File: config.mk
export PLATFORM = asap7
export DESIGN_NAME = manch_encoder
export DESIGN_NICKNAME = d
export VERILOG_FILES = /design/src/rtl/manch_pkg.sv /design/src/rtl/manch_sym_gen.sv /design/src/rtl/manch_encoder.sv
export SDC_FILE = /design/constraint.sdc
export NUM_CORES = 1
export LEC_CHECK = 0
export ABC_AREA = 1
export BUFFER_PORTS_ARGS = -buffer_cell BUFx2_ASAP7_75t_R
export CAP_MARGIN = 15
export CORE_UTILIZATION = 47
export CORNER = WC
export DETAILED_ROUTE_END_ITERATION = 6
export PLACE_DENSITY = 0.76
export SYNTH_ARGS = -nofsm -noshare
export SYNTH_HDL_FRONTEND = slang
export SYNTH_SLANG_ARGS = --single-unit
File: constraint.sdc
# times in ps, capacitances in fF
create_clock -name clk2x -period 940 [get_ports clk2x]
set_input_delay 47 -clock clk2x [delete_from_list [all_inputs] [get_ports clk2x]]
set_output_delay 47 -clock clk2x [all_outputs]
set_load 2 [all_outputs]
File: src/rtl/manch_pkg.sv
// Shared Manchester definitions: FSM states, wire symbols and default sync word.
// The decoder uses the same symbol constants, so both ends agree on "10" = 1.
package manch_pkg;

  typedef enum logic [2:0] {
    IDLE,
    PRE,
    SYNC,
    DATA,
    GAP
  } state_t;

  // Wire pattern per logical bit, first half in bit [1], second half in bit [0].
  localparam logic [1:0] SYM_ONE  = 2'b10;
  localparam logic [1:0] SYM_ZERO = 2'b01;

  localparam logic [7:0] DEFAULT_SYNC_WORD = 8'hD5;

  // Half-symbol for a logical bit: phase 0 selects the first half, phase 1 the second.
  function automatic logic half_symbol(input logic bit_val, input logic half_sel);
    logic [1:0] sym;
    sym = bit_val ? SYM_ONE : SYM_ZERO;
    return half_sel ? sym[0] : sym[1];
  endfunction

endpackage

File: src/rtl/manch_sym_gen.sv
// Registered Manchester half-symbol generator driving the line output.
module manch_sym_gen
  import manch_pkg::*;
(
  input  logic clk2x,
  input  logic rst_n,
  input  logic en,
  input  logic bit_val,
  input  logic phase,
  output logic dout
);

  // Register the selected half-symbol; the line idles low whenever en is low.
  always_ff @(posedge clk2x or negedge rst_n) begin
    if (!rst_n) begin
      dout <= 1'b0;
    end else begin
      dout <= en ? half_symbol(bit_val, phase) : 1'b0;
    end
  end

endmodule

File: src/rtl/manch_encoder.sv
// Frame-level Manchester transmitter: preamble, sync word, payload (MSB first), forced gap.
module manch_encoder
  import manch_pkg::*;
#(
  parameter int                DATA_W    = 8,
  parameter int                PRE_BITS  = 8,
  parameter int                SYNC_W    = 8,
  parameter logic [SYNC_W-1:0] SYNC_WORD = SYNC_W'(DEFAULT_SYNC_WORD),
  parameter int                GAP_HALF  = 4
) (
  input  logic              clk2x,
  input  logic              rst_n,
  input  logic              tx_valid,
  input  logic [DATA_W-1:0] tx_data,
  output logic              tx_ready,
  input  logic              tx_abort,
  output logic              dout,
  output logic              busy
);

  localparam int MAX_BITS = (PRE_BITS > SYNC_W) ?
                            ((PRE_BITS > DATA_W) ? PRE_BITS : DATA_W) :
                            ((SYNC_W > DATA_W) ? SYNC_W : DATA_W);
  localparam int BIT_W = $clog2(MAX_BITS + 1);
  localparam int GAP_W = $clog2(GAP_HALF + 1);

  state_t             state, state_nx;
  logic               phase, phase_nx;
  logic [BIT_W-1:0]   bit_cnt, bit_nx;
  logic [GAP_W-1:0]   gap_cnt, gap_nx;
  logic [DATA_W-1:0]  data_sr, data_nx;
  logic [SYNC_W-1:0]  sync_sr, sync_nx;
  logic               tx_ready_q, ready_nx;
  logic               sym_en, sym_bit, last_bit;

  // State, counters and shift registers; everything clears on reset so no partial word survives.
  always_ff @(posedge clk2x or negedge rst_n) begin
    if (!rst_n) begin
      state      <= IDLE;
      phase      <= 1'b0;
      bit_cnt    <= '0;
      gap_cnt    <= '0;
      data_sr    <= '0;
      sync_sr    <= '0;
      tx_ready_q <= 1'b0;
    end else begin
      state      <= state_nx;
      phase      <= phase_nx;
      bit_cnt    <= bit_nx;
      gap_cnt    <= gap_nx;
      data_sr    <= data_nx;
      sync_sr    <= sync_nx;
      tx_ready_q <= ready_nx;
    end
  end

  // Next-state logic: walk PRE/SYNC/DATA one half-bit per cycle, abort jumps straight to GAP.
  always_comb begin
    state_nx = state;
    phase_nx = phase;
    bit_nx   = bit_cnt;
    gap_nx   = gap_cnt;
    data_nx  = data_sr;
    sync_nx  = sync_sr;
    sym_en   = 1'b0;
    sym_bit  = 1'b0;
    last_bit = 1'b0;
    case (state)
      IDLE: begin
        if (tx_valid && tx_ready_q) begin
          state_nx = PRE;
          data_nx  = tx_data;
          sync_nx  = SYNC_WORD;
          phase_nx = 1'b0;
          bit_nx   = '0;
          gap_nx   = '0;
        end
      end
      PRE, SYNC, DATA: begin
        if (tx_abort) begin
          state_nx = GAP;
          phase_nx = 1'b0;
          bit_nx   = '0;
          gap_nx   = '0;
          data_nx  = '0;
        end else begin
          sym_en   = 1'b1;
          phase_nx = ~phase;
          case (state)
            PRE: begin
              sym_bit  = 1'b1;
              last_bit = (bit_cnt == BIT_W'(PRE_BITS - 1));
            end
            SYNC: begin
              sym_bit  = sync_sr[SYNC_W-1];
              last_bit = (bit_cnt == BIT_W'(SYNC_W - 1));
            end
            default: begin
              sym_bit  = data_sr[DATA_W-1];
              last_bit = (bit_cnt == BIT_W'(DATA_W - 1));
            end
          endcase
          if (phase) begin
            if (state == SYNC) sync_nx = {sync_sr[SYNC_W-2:0], 1'b0};
            if (state == DATA) data_nx = {data_sr[DATA_W-2:0], 1'b0};
            if (last_bit) begin
              bit_nx = '0;
              case (state)
                PRE:     state_nx = SYNC;
                SYNC:    state_nx = DATA;
                default: state_nx = GAP;
              endcase
            end else begin
              bit_nx = bit_cnt + BIT_W'(1);
            end
          end
        end
      end
      GAP: begin
        if (gap_cnt == GAP_W'(GAP_HALF - 1)) begin
          state_nx = IDLE;
          gap_nx   = '0;
        end else begin
          gap_nx = gap_cnt + GAP_W'(1);
        end
      end
      default: state_nx = IDLE;
    endcase
    ready_nx = (state_nx == IDLE);
  end

  assign tx_ready = tx_ready_q;
  assign busy     = (state != IDLE);

  manch_sym_gen u_sym_gen (
    .clk2x   (clk2x),
    .rst_n   (rst_n),
    .en      (sym_en),
    .bit_val (sym_bit),
    .phase   (phase),
    .dout    (dout)
  );

endmodule

* Yosys cells after proc, flatten, opt, wreduce, memory -nomap -nowiden *
Index checks and enable logic that the tools add are counted.

word-level totals
  bits in registers = 29
  latch bits = 0
  RAM bits = 0
  memory bits (read-only) = 0
  input bits = 12
  word-level logic and storage cells = 75
  memories kept = 0

cells by class
  add/subtract/negate cells = 2
  multipliers = 0
  div/mod/pow operators = 0
  order comparisons = 0
  equal/unequal tests = 13
  shifts and indexed selects = 0
  multiplexer cells = 39
  bitwise logic cells = 1
  reductions and logical operators = 12

operators by type and width
  kind                                                             count
  8-bit 2-to-1 mux                                                 8
  8-bit one-hot mux with 2 select lines                            2
  3-bit 2-to-1 mux                                                 8
  3-bit one-hot mux with 3 select lines                            2
  4-bit 2-to-1 mux                                                 4
  1-bit 2-to-1 mux                                                 10
  2-bit != test, second input constant                             5
  3-bit by 2-bit == test with 1-bit output, second input constant  3
  4-bit one-hot mux with 2 select lines                            1
  3-bit zero test                                                  2
  3-bit != test, second input constant                             2
  3-bit one-hot mux with 2 select lines                            1
  3-bit AND reduction                                              2
  3-bit nonzero test                                               2
  5-bit AND reduction                                              1
  4-bit by 1-bit adder with 4-bit output, second input constant    1
  4-bit by 3-bit == test with 1-bit output, second input constant  1
  1-bit one-hot mux with 2 select lines                            2
  4-bit AND reduction                                              1
  3-bit by 1-bit adder with 3-bit output, second input constant    1
  3-bit by 1-bit == test with 1-bit output, second input constant  1
  3-bit == test, second input constant                             1
  3-bit OR reduction                                               1
  2-bit 2-to-1 mux                                                 1
  4 further kinds                                                  4

* Depth between registers and ports, before layout *
Gate-level depths: netlist of the first run.

  word-level depth = 8
  depth in mapped cells = 8

* By module *
A second synthesis of the first run with hierarchy kept.

second synthesis, totals
  cell total of the unflattened synthesis = 179
  area total of the unflattened synthesis = 25.267 µm²

by module, submodules not included
  module         times used  cells an instance  area an instance (µm²)
  manch_encoder  1           170                24.349
  manch_sym_gen  1           9                  0.919

* Worst setup path after synthesis of the first run *
Ideal clock, no wire load.

  path type = reg-to-reg
  start = reg state[0]
  end = reg sync_sr[4]
  library setup time = 37.3 ps
  arrival time = 373.9 ps
  required time = 902.7 ps
  slack = 528.8 ps
  cell stages (with the launch flop) = 8
  path buffers = 1
  path through = DFFASRHQNx1 > NAND2x2 > NAND2x2 > AO21x1 > OAI21x1 > BUFx6f > NAND2x2 > OAI21x1

between the ends
  longest elaborated chain between the ends = 4
  elaborated cells on any way between the ends = 12
  classes of those cells = eq/ne (7); mux (1); reduce/logical (4)

RTL lines
  item                                                              RTL line                                   RTL
  start: declaration                                                manch_encoder.sv:27                        state_t state, state_nx;
  start signal: assignment                                          manch_encoder.sv:47                        state <= state_nx;
  3-bit by 2-bit == test with 1-bit output (tied with other cells)  manch_encoder.sv:68, manch_encoder.sv:104
  3-bit OR reduction                                                manch_encoder.sv:68                        case (state)
  2-bit != test (no line) or 2-bit nonzero test (tied branches)     --
  5-bit AND reduction (no line)                                     --
  end signal: assignment                                            manch_encoder.sv:52                        sync_sr <= sync_nx;
  end: declaration                                                  manch_encoder.sv:32                        logic [SYNC_W-1:0] sync_sr, sync_nx;

Parallel ways exist; a longest one is shown, timed or not.
A chain may end at the register's enable or synchronous reset.

* Final worst setup path of the first run *
  start = reg state[1]
  end = reg sync_sr[7]

Same word-level chain as after synthesis.

==> run metrics, run 1 <==
Netlist cell types 29; post-route setup slack 418.3 ps; Seq cells post-synth 29; final setup vio count 0; Gate power share 0.542; Overall Power 0.1393 mW; violated checks hold timing; number of global-route vias before repair between 1,500 and 2,000; Detail Placement HPWL 280.4 um; Hold Path Class primary input to asynchronous set/reset pin; mapped cell area 25.62 um2; Layout Nets 243; slew margin rel. 0.3956; Root Buffer BUFx2; Die Span X around 9.4 um; Max VDD drop 1.085 mV; Worst setup EP type register; grt total ovfl 0; Sw Ratio 0.4559; Layout area overhead 17.42%; DRC 0; Vias/cell 5.568; worst skew pair latency 74 ps; Internal Power roughly 0.076 mW; WL/cell 1.344 um; crit path DAT 561 ps; LEAKAGE 258.5 nW; Min Hold Slack -2.480 ps; Final TNS setup 0 ps; Max Buffers Root-to-Sink 2; clock slew at reported path FFs 43 ps; RSZ-0062 raised after global routing false; Finished Layout Cells 285; total track usage 0.06073; die footprint 88.02 um2; P per Cell Area 4631 nW/um2; share of the yosys chip area belonging to registers 0.4291; I/O Pins 15; Max FO, Critical Path 18; Crit Path Class register to register; Setup Fix Bufs, Post-CTS 0; Sink Count 29; first-pass GRT wire length 674 um; # placed instances 270; Post-Syn Instances 177; H-tree depth 2; Num CTS Buffers 5; Routed Wire Length 383 um; Antenna diodes 0; Tmin final 521.7 ps; net switching power ~0.063 mW; final hold viol count 2; CTS tree done; DR pass1 iterations 2; Clock Skew 7.035 ps; final period utilization 0.5550; Mean Syn Cell Area 0.1447 um2; share of layout cells above drive strength 1 0.2554; Critical Path Source Type register; CP required 979 ps; Die Span Y about 9.4 um; fin. max-slew vios 0; Seq pwr share 0.337; outcome finished with violations; Starting Density 0.4785; Routed Antenna Nets 0; port bufs 14; Ys Warns 1; largest net degree at the start of global routing 30; Max-Cap Viols 0; cts repair resizes 0; DP Worst Slack 424.4 ps; clock power share 0.121; routability cong. 0.5181; initial DRC count 25; FP Rows 27; Via Count 1,587; Worst Tran Pin Value slightly below 200 ps; r2r worst-path depth 7; Core ar. between 50 and 60 um2; Max Clk Rate between 1.5 and 2 GHz
==> layer usage <==
layer  vias to the layer above  part of all wire  wire [um]  track usage
M7                           -                 0          0            0
M3                          63              0.54        208       0.1309
M1                         641                 -          -            -
M6                           0                 0          0            0
M4                          17             0.065         25      0.02345
M2                         866              0.37        140       0.1211
M5                           0             0.023          9      0.01864
==> worst paths after layout <==
check / startpoint / endpoint / slack, ps
worst max-delay path: state[1] / sync_sr[7] / 418
worst min-delay path: rst_n / gap_cnt[0] / -2
worst max register to register: state[1] / sync_sr[7] / 418
worst min register to register: gap_cnt[2] / gap_cnt[2] / 80
max in group asynchronous: rst_n / data_sr[1] / 890
min in group clk2x: tx_abort / state[2] / 9
==> cells in the final DEF, fill, tap and decap left out <==
master	instances
DFFASRHQNx1	29
TIEHIx1	29
BUFx2	29
INVx1	28
OAI21x1	27
NAND2x1	18
NOR2x1	15
NAND2x2	7
AOI21x1	7
AOI22x1	7
OA21x2	6
AO21x1	5
AND2x2	4
OR2x2	3
INVx2	2
XNOR2x2	2
OR4x1	2
AND2x4	1
NOR3x1	1
NAND3x1	1
NAND3x2	1
INVx8	1
AND3x1	1
NOR2x2	1
OR3x1	1
OAI22x1	1
XOR2x2	1
BUFx8	1
==> synthesized netlist by cell type <==
library cell | count | area, um2
OR4x1 | 2 | 0.2041
NOR2x1 | 15 | 1.312
NAND3x2 | 1 | 0.2916
OA21x2 | 6 | 0.6124
NAND3x1 | 1 | 0.1604
AOI22x1 | 7 | 1.021
OAI22x1 | 1 | 0.1458
AOI21x1 | 7 | 0.8165
XNOR2x2 | 2 | 0.3208
BUFx2 | 1 | 0.07290
NOR2x2 | 1 | 0.1458
OR2x2 | 3 | 0.2624
NAND2x2 | 7 | 1.021
INVx1 | 28 | 1.225
AO21x1 | 5 | 0.4374
INVx2 | 2 | 0.1166
AND2x4 | 1 | 0.1458
OR3x1 | 1 | 0.08748
DFFASRHQNx1 | 29 | 10.99
AND2x2 | 4 | 0.3499
XOR2x2 | 1 | 0.1604
NOR3x1 | 1 | 0.1604
INVx8 | 1 | 0.1458
TIEHIx1 | 1 | 0.04374
OAI21x1 | 27 | 3.149
AND3x1 | 1 | 0.08748
NAND2x1 | 18 | 1.575
BUFx12f | 1 | 0.2624
BUFx6f | 2 | 0.2916
==> worst max-delay path: stages (launching register included) <==
cell	delay [ps]
DFFASRHQNx1	141
NAND2x2	48
NAND2x2	86
NOR2x1	45
OAI21x1	25
BUFx2	88
NAND2x1	35
OAI21x1	17
==> per-stage QoR <==
| step | instance area, um2 | utilization |
|---|---|---|
| CTS | 29.93 | 0.5591 |
| global route | 30.08 | 0.5618 |
| global placement | 28.88 | 0.5395 |
| detailed placement | 28.88 | 0.5395 |
| finish | 30.08 | 0.5618 |
| floorplan | 26.84 | - |
==> kinds of logic (layout without fill, tap and decap cells) <==
| kind of cell | after synthesis | in the layout | synth area share |
|---|---|---|---|
| and+or+nand+nor | 56 | 56 | 0.2265 |
| AOI/OAI and AO/OA | 53 | 53 | 0.2413 |
| buffers and inverters | 35 | 61 | 0.08253 |
| DFF | 29 | 29 | 0.4291 |
| xor gates and xnor gates | 3 | 3 | 0.01878 |
| other | 1 | 29 | 0.001707 |
==> what timing repair did <==
| item | CTS | global route |
|---|---|---|
| setup endpoints to repair | 0 | 0 |
| hold buffers | 6 | 2 |
| hold endpoints to repair | 6 | 2 |
==> power by group through the flow <==
stage	combinational (mW)	sequential, mW	clock, mW
after floorplan	0.0704	0.0462	0
after global placement	0.0743	0.0477	0
after detailed placement	0.0752	0.0479	0
after CTS	0.0757	0.0470	0.0171
after global routing	0.0798	0.0477	0.0182
final	0.0754	0.0470	0.0169
==> state kept, by name, summed over array words and instances (netlist names) <==
| name | cells |
|---|---|
| phase | 1 |
| tx_ready | 1 |
| data_sr | 8 |
| bit_cnt | 4 |
| state | 3 |
| u_sym_gen.dout | 1 |
| sync_sr | 8 |
| gap_cnt | 3 |
==> layout make-up <==
class | instances | area [um2]
inverters | 31 | 1.487
fillers | 326 | 23.46
flip-flops and latches | 29 | 10.99
well taps | 54 | 1.575
repair buffers | 23 | 1.677
clock buffers | 7 | 0.6124
multi-input cells | 112 | 12.47
tie cells | 29 | 1.268
(Power assumes the default switching activity.)
==> run 2: changes to the inputs <==
--- a/config.mk
+++ b/config.mk
@@ -5,13 +5,13 @@
 export SDC_FILE = /design/constraint.sdc
 export NUM_CORES = 1
 export LEC_CHECK = 0
-export ABC_AREA = 1
+export ABC_AREA = 0
 export BUFFER_PORTS_ARGS = -buffer_cell BUFx2_ASAP7_75t_R
 export CAP_MARGIN = 15
 export CORE_UTILIZATION = 47
 export CORNER = WC
 export DETAILED_ROUTE_END_ITERATION = 6
-export PLACE_DENSITY = 0.76
+export PLACE_DENSITY = 0.78
 export SYNTH_ARGS = -nofsm -noshare
 export SYNTH_HDL_FRONTEND = slang
 export SYNTH_SLANG_ARGS = --single-unit
==> constraint.sdc (replaced) <==
# times in ps, capacitances in fF
create_clock -name clk2x -period 430 [get_ports clk2x]
set_input_delay 21.5 -clock clk2x [delete_from_list [all_inputs] [get_ports clk2x]]
set_output_delay 21.5 -clock clk2x [all_outputs]
set_load 2 [all_outputs]
==> run 2 against run 1 <==
  * Critical path type unchanged
  * Largest power group unchanged
  * Clock skew decreased by 0.47 ps
  * The flow now finishes without violations
  * Synthesized cell count decreased by 4.5%
  * Sequential share of layout area decreased by 0.80 points
  * First-iteration DRC count increased by 12%
==> run metrics, run 2 <==
hold wc startpoint tx_data[3]; commonest non-fill, non-tap cell in the layout BUFx2; critical-path cell list AND2x2 > OA21x2 > NOR3x1 > OAI21x1; synth top area cells DFFASRHQNx1 42%, OA31x2 6.8%, AOI21x1 5.9%, OAI21x1 4.5%, OA22x2 3.9%; final setup vio count 0; grt total ovfl 0; crit path DAT 443 ps; Die Span X approximately 9.4 um; reg2reg end data_sr[0]; WL/cell 1.553 um; first-pass GRT wire length 752 um; Core ar. 53.93 um2; Min Hold Slack 15.46 ps; Netlist cell types 32; Via Count 1,796; Root Buffer BUFx2; reg-to-reg startpoint state[1]; Sink Count 29; Synth top area share 0.4243; I/O Pins 15; Hold Path Class primary input to register; Hold Path End data_sr[3]; Final Core Density 0.5702; Post-synth top cells 29 x DFFASRHQNx1, 19 x INVx1, 13 x AOI21x1; largest area contributor in the netlist DFFASRHQNx1; post-route setup slack ~25 ps; H-tree depth 2; slew margin rel. 0.3968; Detail Placement HPWL 319.2 um; Layout Nets 241; Worst Tran Pin Value 193.0 ps; Mean Syn Cell Area 0.1533 um2; Fill cells about 270; Worst setup EP type register; port bufs 14; Overall Power about 0.29 mW; Max Clk Rate 2.472 GHz; largest registers data_sr x8, sync_sr x8, bit_cnt x4; mapped cell area 25.91 um2; DP Worst Slack 31.12 ps; FP Rows 27; Routed Wire Length 441 um; Max-Cap Viols 0; r2r worst-path depth 4; total track usage 0.06628; CP required 468 ps; share of layout cells above drive strength 1 0.3565; CTS tree done; die footprint 88.81 um2; asr flop ratio synth 1.000; CP peak stage delay 119 ps; Vias/cell 6.324; Top FF cell, synth DFFASRHQNx1; Critical Path Source Type register; fin. max-slew vios 0; WP buf/inv 0; Tmin final around 400 ps; RSZ-0062 raised after global routing false; Max FO, Critical Path 13; largest net degree at the start of global routing 30; Antenna diodes 0; Worst R2R Setup Slack 25 ps; Die Span Y 9.424 um; Num CTS Buffers 5; cts repair resizes 0; Crit Path Class register to register; routability cong. ~0.52; final hold viol count 0; Max VDD drop between 2 and 2.5 mV; Seq cells post-synth 29; top-count cell post-synth DFFASRHQNx1; Starting Density 0.4804; worst skew pair latency 73 ps; Clock Skew 6.563 ps; Hold Path Depth 5; critical path's slowest cell DFFASRHQNx1; Max Buffers Root-to-Sink 2; Routed Antenna Nets 0; kind of cell adding the most delay to the critical path simple AND/OR/NAND/NOR gates; LEAKAGE 269.4 nW; most frequent cells in the layout 41 x BUFx2, 29 x DFFASRHQNx1, 29 x TIEHIx1, 19 x INVx1, 13 x AOI21x1; Final TNS setup 0 ps; clock slew at reported path FFs 41 ps; Ys Warns 1; share of the yosys chip area belonging to registers 0.4243; number of global-route vias before repair 1,731; DR pass1 iterations 2; initial DRC count 28; P per Cell Area 9409 nW/um2; DRC 0; outcome completed; Layout area overhead 18.68%; Post-Syn Instances 169; final period utilization 0.9408
## run 2: cell count changes in the layout (fill, tap and decap cells not counted), sizes merged, moves of 7 or more
| cell | delta |
|---|---|
| AOI22 | -7 |
| OA22 | +7 |
| BUF | +13 |
| INV | -10 |
| OR4 | +9 |
| NOR2 | -12 |
| OAI21 | -17 |
| OA31 | +8 |
| NAND2 | -17 |
## run 2: logic make-up (layout without fill, tap and decap cells)
kind of cell,count (synthesis),after routing,share of synthesized area
buf+inv,31,64,0.07991
other cells,1,29,0.001688
simple gates,56,56,0.2138
flops,29,29,0.4243
compound gates,52,52,0.2802
## run 2: tightest hold or removal path: cells and delay by family
kind	cells	cell delay, ps
AOI/OAI and AO/OA	2	37
buffers and inverters	3	59
## run 2: power by group
| part | internal [mW] | total, mW | switching (mW) | leakage, nW |
|---|---|---|---|---|
| clock network | 0.0145 | 0.0343 | 0.0198 | 7.54 |
| logic | 0.0672 | 0.152 | 0.0841 | 194 |
| registers | 0.0868 | 0.103 | 0.0167 | 68.1 |
| total | 0.168 | 0.289 | 0.121 | 269 |
## run 2: routing by layer
layer / track usage / vias to the layer above / wire [um] / part of all wire
M7: 0 / - / 0 / 0
M6: 0 / 0 / 0 / 0
M5: 0.02532 / 0 / 17 / 0.039
M4: 0.01956 / 20 / 24 / 0.054
M3: 0.1305 / 68 / 222 / 0.50
M2: 0.1478 / 1006 / 177 / 0.40
M1: - / 702 / - / -
## run 2: layout make-up
| type | count | area (um2) | area share |
|---|---|---|---|
| Multi-Input combinational cell | 108 | 12.80 | 0.4163 |
| Sequential cell | 29 | 10.99 | 0.3575 |
| Inverter | 21 | 0.9477 | 0.03082 |
| Tie cell | 29 | 1.268 | 0.04125 |
| Tap cell | 54 | 1.575 | 0.05121 |
| Timing Repair Buffer | 35 | 2.581 | 0.08393 |
| Clock buffer | 8 | 0.5832 | 0.01897 |
## run 2: repair_timing
item	4_1_cts	5_1_grt
hold buffers	10	1
setup buffers	0	0
hold endpoints to repair	38	2
setup endpoints to repair	0	0
## run 2: worst max path at each step
stage / slack, ps / depth (start not counted) / endpoint / from
final: 25 / 4 / data_sr[0] / state[1]
after global routing: 9 / 4 / data_sr[0] / state[1]
after CTS: 26 / 4 / data_sr[0] / state[1]
after detailed placement: 31 / 5 / sync_sr[0] / state[1]
after global placement: 34 / 5 / sync_sr[1] / state[1]
after floorplan: 15 / 5 / data_sr[0] / state[0]
## run 2: per-stage QoR
| stage | instances | cell area (um2) |
|---|---|---|
| 3_5_place_dp | 265 | 29.36 |
| 3_3_place_gp | 265 | 29.36 |
| 5_1_grt | 284 | 30.75 |
| 4_1_cts | 283 | 30.68 |
| 6_report | 284 | 30.75 |
| 2_1_floorplan | 197 | 27.13 |
==> run 3: changes to the inputs <==
--- a/config.mk
+++ b/config.mk
@@ -6,12 +6,14 @@
 export NUM_CORES = 1
 export LEC_CHECK = 0
 export ABC_AREA = 0
-export BUFFER_PORTS_ARGS = -buffer_cell BUFx2_ASAP7_75t_R
 export CAP_MARGIN = 15
 export CORE_UTILIZATION = 47
 export CORNER = WC
 export DETAILED_ROUTE_END_ITERATION = 6
-export PLACE_DENSITY = 0.78
+export DONT_BUFFER_PORTS = 1
+export PLACE_DENSITY = 0.76
 export SYNTH_ARGS = -nofsm -noshare
 export SYNTH_HDL_FRONTEND = slang
+export SYNTH_HIERARCHICAL = 1
+export SYNTH_MINIMUM_KEEP_SIZE = 0
 export SYNTH_SLANG_ARGS = --single-unit
==> run 3 against run 2 <==
  * The flow now finishes with violations (hold timing)
  * Die area is 1.3% lower
  * Final area is 5.5% lower
  * Total power is 2.2% lower
  * Sequential cell count stayed put
  * Global-route usage is 0.076 points lower
  * Critical path type unchanged
  * Critical endpoint is now sync_sr[2]
  * Largest power group unchanged
==> run metrics, run 3 <==
outcome finished with violations; violated checks hold timing; cts hold-fix bufs 13; Overall Power approximately 0.28 mW; Root Buffer BUFx2; Core ar. 51.18 um2; crit path DAT between 400 and 500 ps; Gate power share 0.501; Setup Fix Bufs, Post-CTS 0; Antenna diodes 0; Fill cells roughly 270; I/O Pins 15; final period utilization 0.9500; Internal Power around 0.16 mW; DRC 0; final hold viol count 10; clock power share 0.124; Clock Skew 7.748 ps; port bufs 0; Worst Tran Pin Value 192.1 ps; Sw Ratio 0.4199; Crit Path Class register to register; Synth top area share 0.4314; total track usage 0.06553; clock slew at reported path FFs 45 ps; mapped cell area 25.49 um2; initial DRC count 65; Seq cells post-synth 29; Finished Layout Cells 271; CTS tree done; Max FO, Critical Path 8; Multi-input gate area ~12 um2; most frequent cells in the layout 29 x DFFASRHQNx1, 29 x TIEHIx1, 29 x BUFx2, 24 x INVx1, 15 x OR4x1; largest registers data_sr x8, sync_sr x8, bit_cnt x4; Sink Count 29; RSZ-0062 raised after global routing false; top-count cell post-synth DFFASRHQNx1; Register Area 10.99 um2; P per Cell Area 9741 nW/um2; Via Count 1,814; number of global-route vias before repair 1,571; Routed Wire Length 441 um; Mean Syn Cell Area 0.1456 um2; share of the yosys chip area belonging to registers 0.4314; Tmin final roughly 400 ps; CP required about 500 ps; Hold Path Class primary input to asynchronous set/reset pin; Finished Cell Area roughly 29 um2; Routed Antenna Nets 0; Die Span Y ~9.4 um; Post-Syn Instances about 180; Seq pwr share 0.375; synth top area cells DFFASRHQNx1 43%, OR4x1 6.0%, OAI21x1 5.9%, INVx1 4.1%, AND5x1 3.7%; WL/cell 1.627 um; cts repair resizes 0; slew margin rel. 0.3997; Detail Placement HPWL 297.6 um; Ys Warns 33; largest area contributor in the netlist DFFASRHQNx1; Min Hold Slack -3.003 ps; net switching power 0.1188 mW; DR pass1 iterations 3; Max-Cap Viols 0; first-pass GRT wire length 736 um; grt total ovfl 0; Top FF cell, synth DFFASRHQNx1; Max Buffers Root-to-Sink 2; asr flop ratio synth 1.000; worst skew pair latency 73 ps; routability cong. between 0.5 and 0.6; Post-synth top cells 29 x DFFASRHQNx1, 24 x INVx1, 15 x OR4x1; Vias/cell 6.694; Die Span X around 9.4 um; H-tree depth 2; LEAKAGE 251.7 nW; Netlist cell types 32; FP Rows 26; Critical Path Source Type register; fin. max-slew vios 0; final setup vio count 0; Layout Nets 230; Layout area overhead 13.96%; Starting Density 0.4980; share of layout cells above drive strength 1 0.2648; Final TNS setup 0 ps; die footprint 87.67 um2; Post-DP Area 27.44 um2; Worst setup EP type register; Num CTS Buffers 5; Max VDD drop 2.149 mV; # placed instances between 200 and 250; Max Clk Rate 2.448 GHz; largest net degree at the start of global routing 30
[run 3: cell types whose count changed after synthesis, moves of 3 or more]
cell,before,now
OAI21x1,10,13
AND5x1,4,8
AND4x1,5,2
AOI21x1,13,8
OA22x2,7,0
OA31x2,8,2
INVx1,19,24
AND2x2,6,3
OA211x2,1,6
BUFx6f,2,6
OR4x1,9,15
[run 3: through the flow]
step	utilization	setup slack, ps
2_1_floorplan	-	51.44
3_3_place_gp	0.5362	39.16
3_5_place_dp	0.5362	31.14
4_1_cts	0.5661	24.51
5_1_grt	0.5675	13.69
6_report	0.5675	21.48
[run 3: cell families after synthesis]
family,after synthesis,share of synthesized area
flip-flops,29,0.4314
buffers and inverters,39,0.1018
other,2,0.003432
XOR/XNOR,2,0.01316
AND/OR/NAND/NOR,59,0.2408
AO/OA/AOI/OAI,44,0.2094
[run 3: final cells by class]
cell class,count,share of cell area
tap,52,0.05221
multi-input combinational,105,0.4066
tie,29,0.04367
clock buffer,8,0.02008
sequential,29,0.3785
inverter,25,0.03815
timing repair buffer,23,0.06074
[run 3: path summary, 6_finish.rpt]
check                           startpoint    endpoint  slack (ps)  depth (start not counted)
worst min-delay path                 rst_n  data_sr[2]          -3                          2
worst max register to register    state[1]  sync_sr[2]          21                          5
max in group asynchronous            rst_n  sync_sr[2]         383                          2
min in group clk2x                tx_abort  data_sr[0]          10                          3
worst min register to register  sync_sr[1]  sync_sr[1]          83                          1
worst max-delay path              state[1]  sync_sr[2]          21                          5
[run 3: layer usage]
layer | up-vias | routed length (um) | GRT usage
M7 | - | 0 | 0
M6 | 0 | 0 | 0
M5 | 0 | 19 | 0.02594
M4 | 16 | 40 | 0.01969
M3 | 109 | 210 | 0.1159
M2 | 1017 | 171 | 0.1611
M1 | 672 | - | -
[run 3: power by group through the flow]
stage | clock (mW) | sequential, mW | combinational (mW)
6_report | 0.0351 | 0.106 | 0.142
5_1_grt | 0.0379 | 0.108 | 0.148
4_1_cts | 0.0354 | 0.106 | 0.140
3_5_place_dp | 0 | 0.108 | 0.136
3_3_place_gp | 0 | 0.107 | 0.135
2_1_floorplan | 0 | 0.104 | 0.134
[run 3: worst max-delay path: stages, from the launching register on]
cell and delay [ps]:
DFFASRHQNx1 130, BUFx2 55, INVx1 32, OA31x2 70, NOR2x1 56, OA21x2 56
